**src/rtl/pc_sequencer.sv**
```systemverilog
// Fetch/sequencing controller driving a loadable PC counter: fetches at pc,
// latches the instruction, then applies halt/stall/jump/sequential in DECODE.
module pc_sequencer #(
  parameter int WIDTH      = 8,
  parameter int DATA_WIDTH = 16
) (
  input  logic                  clock,
  input  logic                  reset,
  input  logic                  start,
  input  logic                  halt,
  input  logic                  stall,
  input  logic                  jump_valid,
  input  logic [WIDTH-1:0]      jump_target,
  input  logic [WIDTH-1:0]      pc,
  input  logic                  mem_ready,
  input  logic [DATA_WIDTH-1:0] mem_data,
  output logic                  mem_req,
  output logic                  pc_enable,
  output logic                  pc_count,
  output logic                  pc_load,
  output logic [WIDTH-1:0]      pc_load_value,
  output logic [DATA_WIDTH-1:0] instr,
  output logic                  instr_valid,
  output logic                  running,
  output logic                  halted,
  output logic                  wrap
);

  typedef enum logic [1:0] {IDLE, FETCH, DECODE, HALTED} state_t;

  state_t state;

  always_ff @(posedge clock) begin
    if (reset) begin
      state <= IDLE;
      instr <= '0;
    end else begin
      case (state)
        IDLE:   if (start) state <= FETCH;
        FETCH:  if (mem_ready) begin
                  instr <= mem_data;
                  state <= DECODE;
                end
        DECODE: if (halt)        state <= HALTED;
                else if (!stall) state <= FETCH;
        HALTED: if (start) state <= FETCH;
        default: state <= IDLE;
      endcase
    end
  end

  assign mem_req     = (state == FETCH);
  assign instr_valid = (state == DECODE);
  assign running     = (state == FETCH) || (state == DECODE);
  assign halted      = (state == HALTED);

  // Gated by reset so the counter sees no advance request in a reset cycle.
  logic advance;
  assign advance = !reset && (state == DECODE) && !halt && !stall;

  always_comb begin
    pc_enable     = advance;
    pc_load       = advance && jump_valid;
    pc_count      = advance && !jump_valid;
    pc_load_value = '0;
    if (pc_load) pc_load_value = jump_target;
    wrap          = pc_count && (&pc);
  end

endmodule

```
**config.mk**
```make
export PLATFORM = ihp-sg13g2
export DESIGN_NAME = pc_sequencer
export DESIGN_NICKNAME = d
export VERILOG_FILES = /design/src/rtl/pc_sequencer.sv
export SDC_FILE = /design/constraint.sdc
export NUM_CORES = 1
export LEC_CHECK = 0
export ABC_AREA = 1
export BUFFER_PORTS_ARGS = -buffer_cell sg13g2_buf_1
export CAP_MARGIN = 20
export CORE_UTILIZATION = 42
export DETAILED_ROUTE_END_ITERATION = 10
export PLACE_DENSITY_LB_ADDON = 0.15
export SLEW_MARGIN = 10
export SYNTH_ARGS = -nofsm -noshare
export SYNTH_HDL_FRONTEND = slang
export SYNTH_SLANG_ARGS = --single-unit
```
**constraint.sdc**
```tcl
create_clock -name clock -period 1.4 [get_ports clock]
set_clock_uncertainty 0.2 [all_clocks]
set_input_delay 0.07 -clock clock [delete_from_list [all_inputs] [get_ports clock]]
set_output_delay 0.07 -clock clock [all_outputs]
set_load 0.02 [all_outputs]
```
==> flow_summary.ini, run 1 <==
[synth]
yosys.area.top_type = dfrbpq_1
synth_cell_types = 16
synth_cells = 112
synth-seq-cells = 18
avgSynthCellArea_um2 = 14.6
ys_warn_count = 1
yosysSeqAreaShare_pct = 53.9
synth_area_leaders = dfrbpq_1 54%, a21oi_1 10%, o21ai_1 8.9%, inv_1 7.0%, nor2b_1 5.0%
synth_top_cell_area_share_pct = 53.9
netlist_area_um2 = 1640

[cells_and_area]
post_route_cells_drive_above_1_share_pct = 14.3
final.fill_count = 185
stdcell_count = 238
finalNetCount = 277
num_antenna_cells = 0
layout.cells.most_common_list = 73 x buf_1, 23 x inv_1, 20 x dlygate4sd3_1
layout-area-overhead-vs-synth_pct = 73.4
post-route-util_pct = 75.8
layout_commonest_cell = buf_1

[cts]
cts_sinks = 18
clk_pin_slew_ns = 0.06
cts_htree_levels = 2
ctsRootBufferMaster = buf_2
cts_tree = done
cts_made_buffers = 5
clkLatencyLatePin_ns = 0.19
clk_path_buf_depth = 2

[place]
place_ws_ns = 0.118
placed_cells = 202
hpwlAfterDp_um = 3560
port-buffer-count = 70
gp_congestion = 0.545

[sta]
final_critical_path_setup_slack_ns = 0.0226
slew_viol_final = 0
worstMarginPinSlew_ns = 0.174
setup-violations-final = 0
fmax_ghz = 0.726
rsz0062_at_grt = yes
hold_viol = 0
headroom_to_the_max_slew_limit_pct = 93.1
final_min_period_over_clock_period_pct = 98.4
drv_fanout = 0
timing.final.crit_period_ns = 1.38

[critical_path]
r2r_end = instr[14]$_SDFFE_PP0P_
cell_by_cell_trace_of_the_critical_path = inv_4, nor2_2, inv_2, nor2_2, nand3_1, inv_2, nand2_2, buf_8, nor2b_1, buf_2
reg2reg_depth = 6
start_kind = flip-flop
critPathArrivalTime_ns = 1.11
path_max_fanout = 8
cp_slowest_stage_delay_ns = 0.21
critical_path_required_ns = 1.13
worstReg2RegStart = state[1]$_SDFFE_PP0P_
criticalPathCategory = flip-flop to primary output
setup.reg_to_reg.worst_slack_ns = 0.07
crit_path_top_delay_cell = dfrbpq_2
endpoint_kind = primary output

[global_routing]
grt_overflow_total = 0
first_global_vias = 1047
global_route_usage_sum_pct = 6.86
grt_pass1_wl_um = 6860
grt_max_degree = 9
antenna_violations_before_repair = 0

[job]
max_cap_viol_count = 0

[power]
fin_total_pwr_w = 0.00144
p_clk_share_pct = 13.0
net-switching-power_w = 0.000373
powerDensity_nw_per_um2 = 508
logic_gate_share_of_total_power_pct = 27.9
p_int_w = 0.00107
peakVddDrop_v = 0.00341
sw_frac_of_total_pct = 25.9
leakage_power_nw = 74.6
seqPwrFrac_pct = 59.0

[floorplan]
die_w_um = 97.4
core_um2 = 3740
io_pins = 71
std_cell_rows = 16
dieHeight_um = 97.4
fp.dieArea_um2 = 9490
tap_cell_instance_count = 0
starting_density_of_the_core_pct = 43.7

[min_path]
hold_class = primary input to flip-flop
worstHoldEndpoint = instr[0]$_SDFFE_PP0P_
worst_hold_path.num_cells = 4
hold_start = mem_ready

[run_status]
run_status = finished clean

[drt]
route.detailed.drc = 0
detail_route.wirelength_um = 4720
detailedRoute.firstIterationViolations = 78
detail-route-antenna-nets = 0
detail_route.first_pass.iterations = 4
via_count = 1091
wl_per_cell_um = 19.8
vias_per_cell = 4.58
==> kinds of logic (layout without fill, tap and decap cells) <==
family,after synthesis,count (layout),share of synthesized area [%]
buffers and inverters,30,139,11.2
AO/OA/AOI/OAI,34,34,18.8
other,1,18,0.443
AND/OR/NAND/NOR,29,29,15.6
flip-flops,18,18,53.9
==> registers in the layout (all words and copies together) (netlist names) <==
| signal | flops |
|---|---|
| instr | 16 |
| state | 2 |
==> layout make-up <==
class                           count  area, µm²  share of cell area [%]
Clock buffer                        5       45.4                    1.60
Clock inverter                      2       10.9                   0.384
Inverter                           25        147                    5.18
Multi-Input combinational cell     63        586                    20.7
Sequential cell                    18        885                    31.2
Tie cell                           18        131                    4.60
Timing Repair Buffer              107       1030                    36.4
==> what timing repair did <==
action                     CTS  global route
pin swaps                    1             4
setup buffers                1             8
hold buffers                20             0
cloned                       0             0
setup endpoints to repair    8            10
gates resized for setup     11            12
hold endpoints to repair    18             0
==> power groups by stage <==
stage                     Sequential [W]  Combinational, W  Clock, W
after floorplan                 0.000895          0.000171         0
after global placement          0.000855          0.000328         0
after detailed placement        0.000859          0.000337         0
after CTS                       0.000850          0.000377  0.000198
after global routing            0.000856          0.000446  0.000220
final                           0.000851          0.000403  0.000188
==> cells in the mapped netlist <==
library cell and count:
a21oi_1 18, buf_1 5, dfrbpq_1 18, inv_1 21, inv_2 3, inv_4 1, nand2_1 9, nand2_2 1
nand3_1 4, nand4_1 2, nor2_1 1, nor2_2 2, nor2b_1 9, nor4_1 1, o21ai_1 16, tiehi 1
==> metrics by stage <==
| stage | instance area (µm²) | hold WS (ns) | setup TNS [ns] |
|---|---|---|---|
| floorplan | 1760 | -0.00153 | 0 |
| global placement | 2300 | 0.0727 | 0 |
| detailed placement | 2300 | 0.0748 | 0 |
| CTS | 2720 | 0.00279 | 0 |
| global route | 2840 | 0.0279 | -0.700 |
| finish | 2840 | 0.0127 | 0 |
==> how the worst max path moves through the flow <==
stage | from | endpoint | slack [ns]
6_report | state[1]$_SDFFE_PP0P_ | pc_load_value[0] | 0.02
5_1_grt | state[1]$_SDFFE_PP0P_ | pc_load_value[0] | -0.08
4_1_cts | state[1]$_SDFFE_PP0P_ | pc_load_value[3] | 0.003
3_5_place_dp | state[0]$_SDFFE_PP0P_ | pc_load_value[3] | 0.12
3_3_place_gp | state[1]$_SDFFE_PP0P_ | pc_load_value[5] | 0.19
2_1_floorplan | state[1]$_SDFFE_PP0P_ | pc_load_value[0] | 0.18
==> routing by layer <==
metal | vias to the layer above | routed length, µm | global-route usage (%)
Metal5 | - | 0 | 0
Metal1 | 602 | - | -
Metal4 | 0 | 185 | 0
Metal2 | 469 | 2910 | 20.4
Metal3 | 20 | 1630 | 8.67
==> worst max-delay path, delay by kind of cell, from the launching register on <==
family / cells / cell delay (ns)
simple gates: 5 / 0.36
buf+inv: 5 / 0.33
flops: 1 / 0.21
(Power assumes the default switching activity.)
==> inputs of run 2 (changes only) <==
BUFFER_PORTS_ARGS = not set   (was -buffer_cell sg13g2_buf_1)
CORE_AREA = 18 18 81 84   (was not set)
CORE_UTILIZATION = not set   (was 42)
DIE_AREA = 0 0 99 102   (was not set)
DONT_BUFFER_PORTS = 1   (was not set)
==> flow_summary.ini, run 2 (synthesis gave the netlist of run 1 again) <==
[run_status]
run_status = finished clean

[min_path]
hold_start = jump_valid
hold_class = primary input to primary output

[critical_path]
critPathArrivalTime_ns = 1.07
criticalPathCategory = flip-flop to primary output
cp_slowest_stage_delay_ns = 0.21
endpoint_kind = primary output
critical_path_required_ns = 1.13
cell_by_cell_trace_of_the_critical_path = inv_4, nor2_2, inv_2, nor2_2, nand3_1, inv_2, nand2_2, buf_8, nor2b_1, buf_2
path_max_fanout = 8
start_kind = flip-flop
worstReg2RegStart = state[1]$_SDFFE_PP0P_
crit_path_top_delay_cell = dfrbpq_2
critical_path.startpoint = state[1]$_SDFFE_PP0P_

[sta]
fmax_ghz = 0.747
final_min_period_over_clock_period_pct = 95.6
hold_viol = 0
setup-violations-final = 0
timing.final.crit_period_ns = 1.34
rsz0062_at_grt = yes
worstMarginPinSlew_ns = 0.200
drv_fanout = 0
headroom_to_the_max_slew_limit_pct = 92.0
final_critical_path_setup_slack_ns = 0.0609
slew_viol_final = 0

[job]
max_cap_viol_count = 0

[floorplan]
fp.dieArea_um2 = 10100
dieHeight_um = 102
tap_cell_instance_count = 0
std_cell_rows = 17
io_pins = 71
core_um2 = 4010
die_w_um = 99
starting_density_of_the_core_pct = 40.8

[cts]
clk_path_buf_depth = 2
cts_htree_levels = 2
clk_pin_slew_ns = 0.06
cts_tree = done
cts_sinks = 18
clkLatencyLatePin_ns = 0.19
ctsRootBufferMaster = buf_2
cts_made_buffers = 5

[global_routing]
grt_pass1_wl_um = 6310
grt_overflow_total = 0
first_global_vias = 896
grt_max_degree = 9
antenna_violations_before_repair = 0
global_route_usage_sum_pct = 5.97

[cells_and_area]
post-route-util_pct = 60.4
layout.cells.most_common_list = 28 x dlygate4sd3_1, 23 x inv_1, 18 x a21oi_1, 18 x tiehi
finalNetCount = 215
layout_commonest_cell = dlygate4sd3_1
num_antenna_cells = 0
register_with_the_most_flip_flops = instr
final.fill_count = 217
layout-area-overhead-vs-synth_pct = 47.9
flip_flop_count_of_the_largest_register_after_layout = 16
layout_top_registers = instr (16), state (2)
post_route_cells_drive_above_1_share_pct = 14.2

[drt]
vias_per_cell = 4.79
detail-route-antenna-nets = 0
detail_route.first_pass.iterations = 4
via_count = 843
route.detailed.drc = 0
detail_route.wirelength_um = 4190
detailedRoute.firstIterationViolations = 35
wl_per_cell_um = 23.8

[place]
hpwlAfterDp_um = 3180
port-buffer-count = 0
place_ws_ns = 0.166
gp_congestion = 0.697

[power]
peakVddDrop_v = 0.00272
powerDensity_nw_per_um2 = 569
fin_total_pwr_w = 0.00138
leakage_power_nw = 116
[run 2: changes by cell type in the layout (fill, tap and decap cells not counted), sizes merged]
cell / delta
buf: -70
dlygate4sd3: +8
[run 2: power breakdown]
part / switching, W / total, W / internal [W]
logic: 0.000157 / 0.000289 / 0.000133
clock network: 0.000112 / 0.000187 / 0.0000752
registers: 0.0000820 / 0.000901 / 0.000818
total: 0.000350 / 0.00138 / 0.00103
[run 2: metrics by stage]
stage / setup TNS [ns] / hold slack (ns) / instance area (µm²) / instances
2_1_floorplan: 0 / -0.00153 / 1760 / 129
3_3_place_gp: 0 / 0.00930 / 1820 / 137
3_5_place_dp: 0 / 0.00723 / 1820 / 137
4_1_cts: -0.0515 / 0.00722 / 2340 / 173
5_1_grt: -0.0543 / 0.00742 / 2420 / 176
6_report: 0 / 0.00453 / 2420 / 176
[run 2: timing repair]
item,CTS,global route
endpoints found under the hold margin,18,0
setup endpoints to repair,8,14
gates resized for setup,2,13
pin swaps,1,1
hold buffers,28,0
setup buffers,1,3
gates cloned,0,0
[run 2: final timing paths]
check	to	slack (ns)	cells after the start
min reg2reg	state[0]$_SDFFE_PP0P_	0.13	2
max reg2reg	state[1]$_SDFFE_PP0P_	0.07	10
max	pc_load_value[0]	0.06	10
min	pc_count	0.005	1
[run 2: layer usage]
metal,GRT usage (%),wire (µm),vias to the layer above
Metal2,14.0,2210,363
Metal1,-,-,478
Metal4,0,3,0
Metal5,0,0,-
Metal3,10.2,1980,2
[run 2: cell type report]
cell class	count	area, µm²	area share [%]
Clock buffer	5	45.4	1.87
Clock inverter	2	10.9	0.450
Inverter	25	147	6.07
Multi-Input combinational cell	63	601	24.8
Sequential cell	18	885	36.6
Tie cell	18	131	5.40
Timing Repair Buffer	45	601	24.8
[run 2: worst max-delay path: cells and delay by family, from the launching register on]
family        cells  cell delay, ns
flops             1            0.21
simple gates      5            0.34
buf+inv           5            0.32
==> inputs of run 3 (changes only) <==
CTS_BUF_LIST = sg13g2_buf_8   (was not set)
==> flow_summary.ini, run 3 (synthesis gave the netlist of run 1 again) <==
[run_status]
run_status = finished clean

[sta]
rsz0062_at_grt = no
fmax_ghz = 0.754
final_min_period_over_clock_period_pct = 94.8
headroom_to_the_max_slew_limit_pct = 91.7
fin_setup_tns_ns = 0
setup-violations-final = 0
hold_viol = 0
worstMarginPinSlew_ns = 0.209
worst_hold_slack_ns = 0.00451
slew_viol_final = 0
timing.final.crit_period_ns = 1.33
drv_fanout = 0

[power]
leakage_power_nw = 117
powerDensity_nw_per_um2 = 660
peakVddDrop_v = 0.00260

[critical_path]
endpoint_kind = flip-flop
path_max_fanout = 4
critPathMostFrequentCell = nand2_1
cp_slowest_stage_delay_ns = 0.39
critPathArrivalTime_ns = 1.15
criticalPathCategory = flip-flop to flip-flop
start_kind = flip-flop
critical_path_required_ns = 1.23
cell_by_cell_trace_of_the_critical_path = inv_4, nor2_2, inv_2, nor2_2, nand2_1, dlygate4sd3_1, nand2_1, nand2_1, nand2_1, nor2b_1
critical_path.startpoint = state[1]$_SDFFE_PP0P_
crit_path_top_delay_cell = dlygate4sd3_1
kind_of_cell_with_the_highest_combined_delay_on_the_critical_path = buffers and inverters
path_buf_inv = 3
worstReg2RegStart = state[1]$_SDFFE_PP0P_

[drt]
detailedRoute.firstIterationViolations = 33
wl_per_cell_um = 23.7
route.detailed.drc = 0
detail-route-antenna-nets = 0
detail_route.first_pass.iterations = 4
detail_route.wirelength_um = 4000
via_count = 823
vias_per_cell = 4.87

[cells_and_area]
layout_commonest_cell = dlygate4sd3_1
layout-area-overhead-vs-synth_pct = 45.7
register_with_the_most_flip_flops = instr
post_route_cells_drive_above_1_share_pct = 13.6
multi_input_area_um2 = 590
final.fill_count = 224
finalNetCount = 208
flip_flop_count_of_the_largest_register_after_layout = 16
layout_top_registers = instr (16), state (2)
num_antenna_cells = 0
ff_latch_area_um2 = 885
layout.cells.most_common_list = 24 x dlygate4sd3_1, 23 x inv_1, 18 x a21oi_1, 18 x tiehi

[cts]
clk_pin_slew_ns = 0.03
cts_made_buffers = 5
ctsRootBufferMaster = buf_8
clk_path_buf_depth = 2
cts_htree_levels = 2
clkLatencyLatePin_ns = 0.14
cts_tree = done
cts_sinks = 18

[floorplan]
core_um2 = 4010
dieHeight_um = 102
starting_density_of_the_core_pct = 40.8
io_pins = 71
tap_cell_instance_count = 0
std_cell_rows = 17
fp.dieArea_um2 = 10100
die_w_um = 99

[place]
hpwlAfterDp_um = 3180
port-buffer-count = 0
gp_congestion = 0.697

[min_path]
hold_start = jump_valid
hold_class = primary input to primary output

[global_routing]
first_global_vias = 877
grt_pass1_wl_um = 6130
antenna_violations_before_repair = 0
grt_overflow_total = 0
global_route_usage_sum_pct = 5.79
grt_max_degree = 9

[job]
max_cap_viol_count = 0
-- run 3: what timing repair did --
action | in CTS | in global routing
setup buffers | 0 | 1
endpoints found under the hold margin | 18 | 0
hold buffers | 24 | 0
setup endpoints to repair | 0 | 10
resized for setup | 0 | 12
-- run 3: path summary, 6_finish.rpt --
check / slack [ns] / depth (start not counted) / to
worst max-delay path: 0.07 / 10 / state[1]$_SDFFE_PP0P_
worst min-delay path: 0.005 / 1 / pc_count
worst min register to register: 0.12 / 2 / state[0]$_SDFFE_PP0P_
worst max register to register: 0.07 / 10 / state[1]$_SDFFE_PP0P_
-- run 3: worst register-to-register path, stage by stage (launching register included) --
cell and delay [ns]:
dfrbpq_2 0.19, inv_4 0.03, nor2_2 0.06, inv_2 0.04, nor2_2 0.06, nand2_1 0.05
dlygate4sd3_1 0.39, nand2_1 0.06, nand2_1 0.05, nand2_1 0.04, nor2b_1 0.03
-- run 3: through the flow --
| stage | cell area (µm²) | utilization, % | setup WS (ns) | instances | total power (W) |
|---|---|---|---|---|---|
| detailed placement | 1820 | 45.3 | 0.166 | 137 | 0.00113 |
| global route | 2380 | 59.5 | 0.00180 | 169 | 0.00165 |
| floorplan | 1760 | - | 0.185 | 129 | 0.00107 |
| global placement | 1820 | 45.3 | 0.203 | 137 | 0.00112 |
| CTS | 2340 | 58.3 | 0.00552 | 168 | 0.00158 |
| finish | 2380 | 59.5 | 0.0730 | 169 | 0.00157 |
-- run 3: area by class of cell --
| class | instances | area share [%] |
|---|---|---|
| Tie cell | 18 | 5.48 |
| Timing Repair Buffer | 38 | 21.1 |
| Clock inverter | 2 | 0.457 |
| Clock buffer | 5 | 4.95 |
| Multi-Input combinational cell | 63 | 24.7 |
| Inverter | 25 | 6.16 |
| Sequential cell | 18 | 37.1 |
-- run 3: report_power, final --
part | total [W] | internal, W | switching (W)
Sequential | 0.000907 | 0.000825 | 0.0000821
Combinational | 0.000266 | 0.000117 | 0.000149
Clock | 0.000402 | 0.000267 | 0.000135
-- run 3: layer usage --
layer | GRT usage, % | wire length, µm
Metal5 | 0 | 0
Metal4 | 0 | 16
Metal3 | 9.55 | 1910
Metal2 | 14.0 | 2080
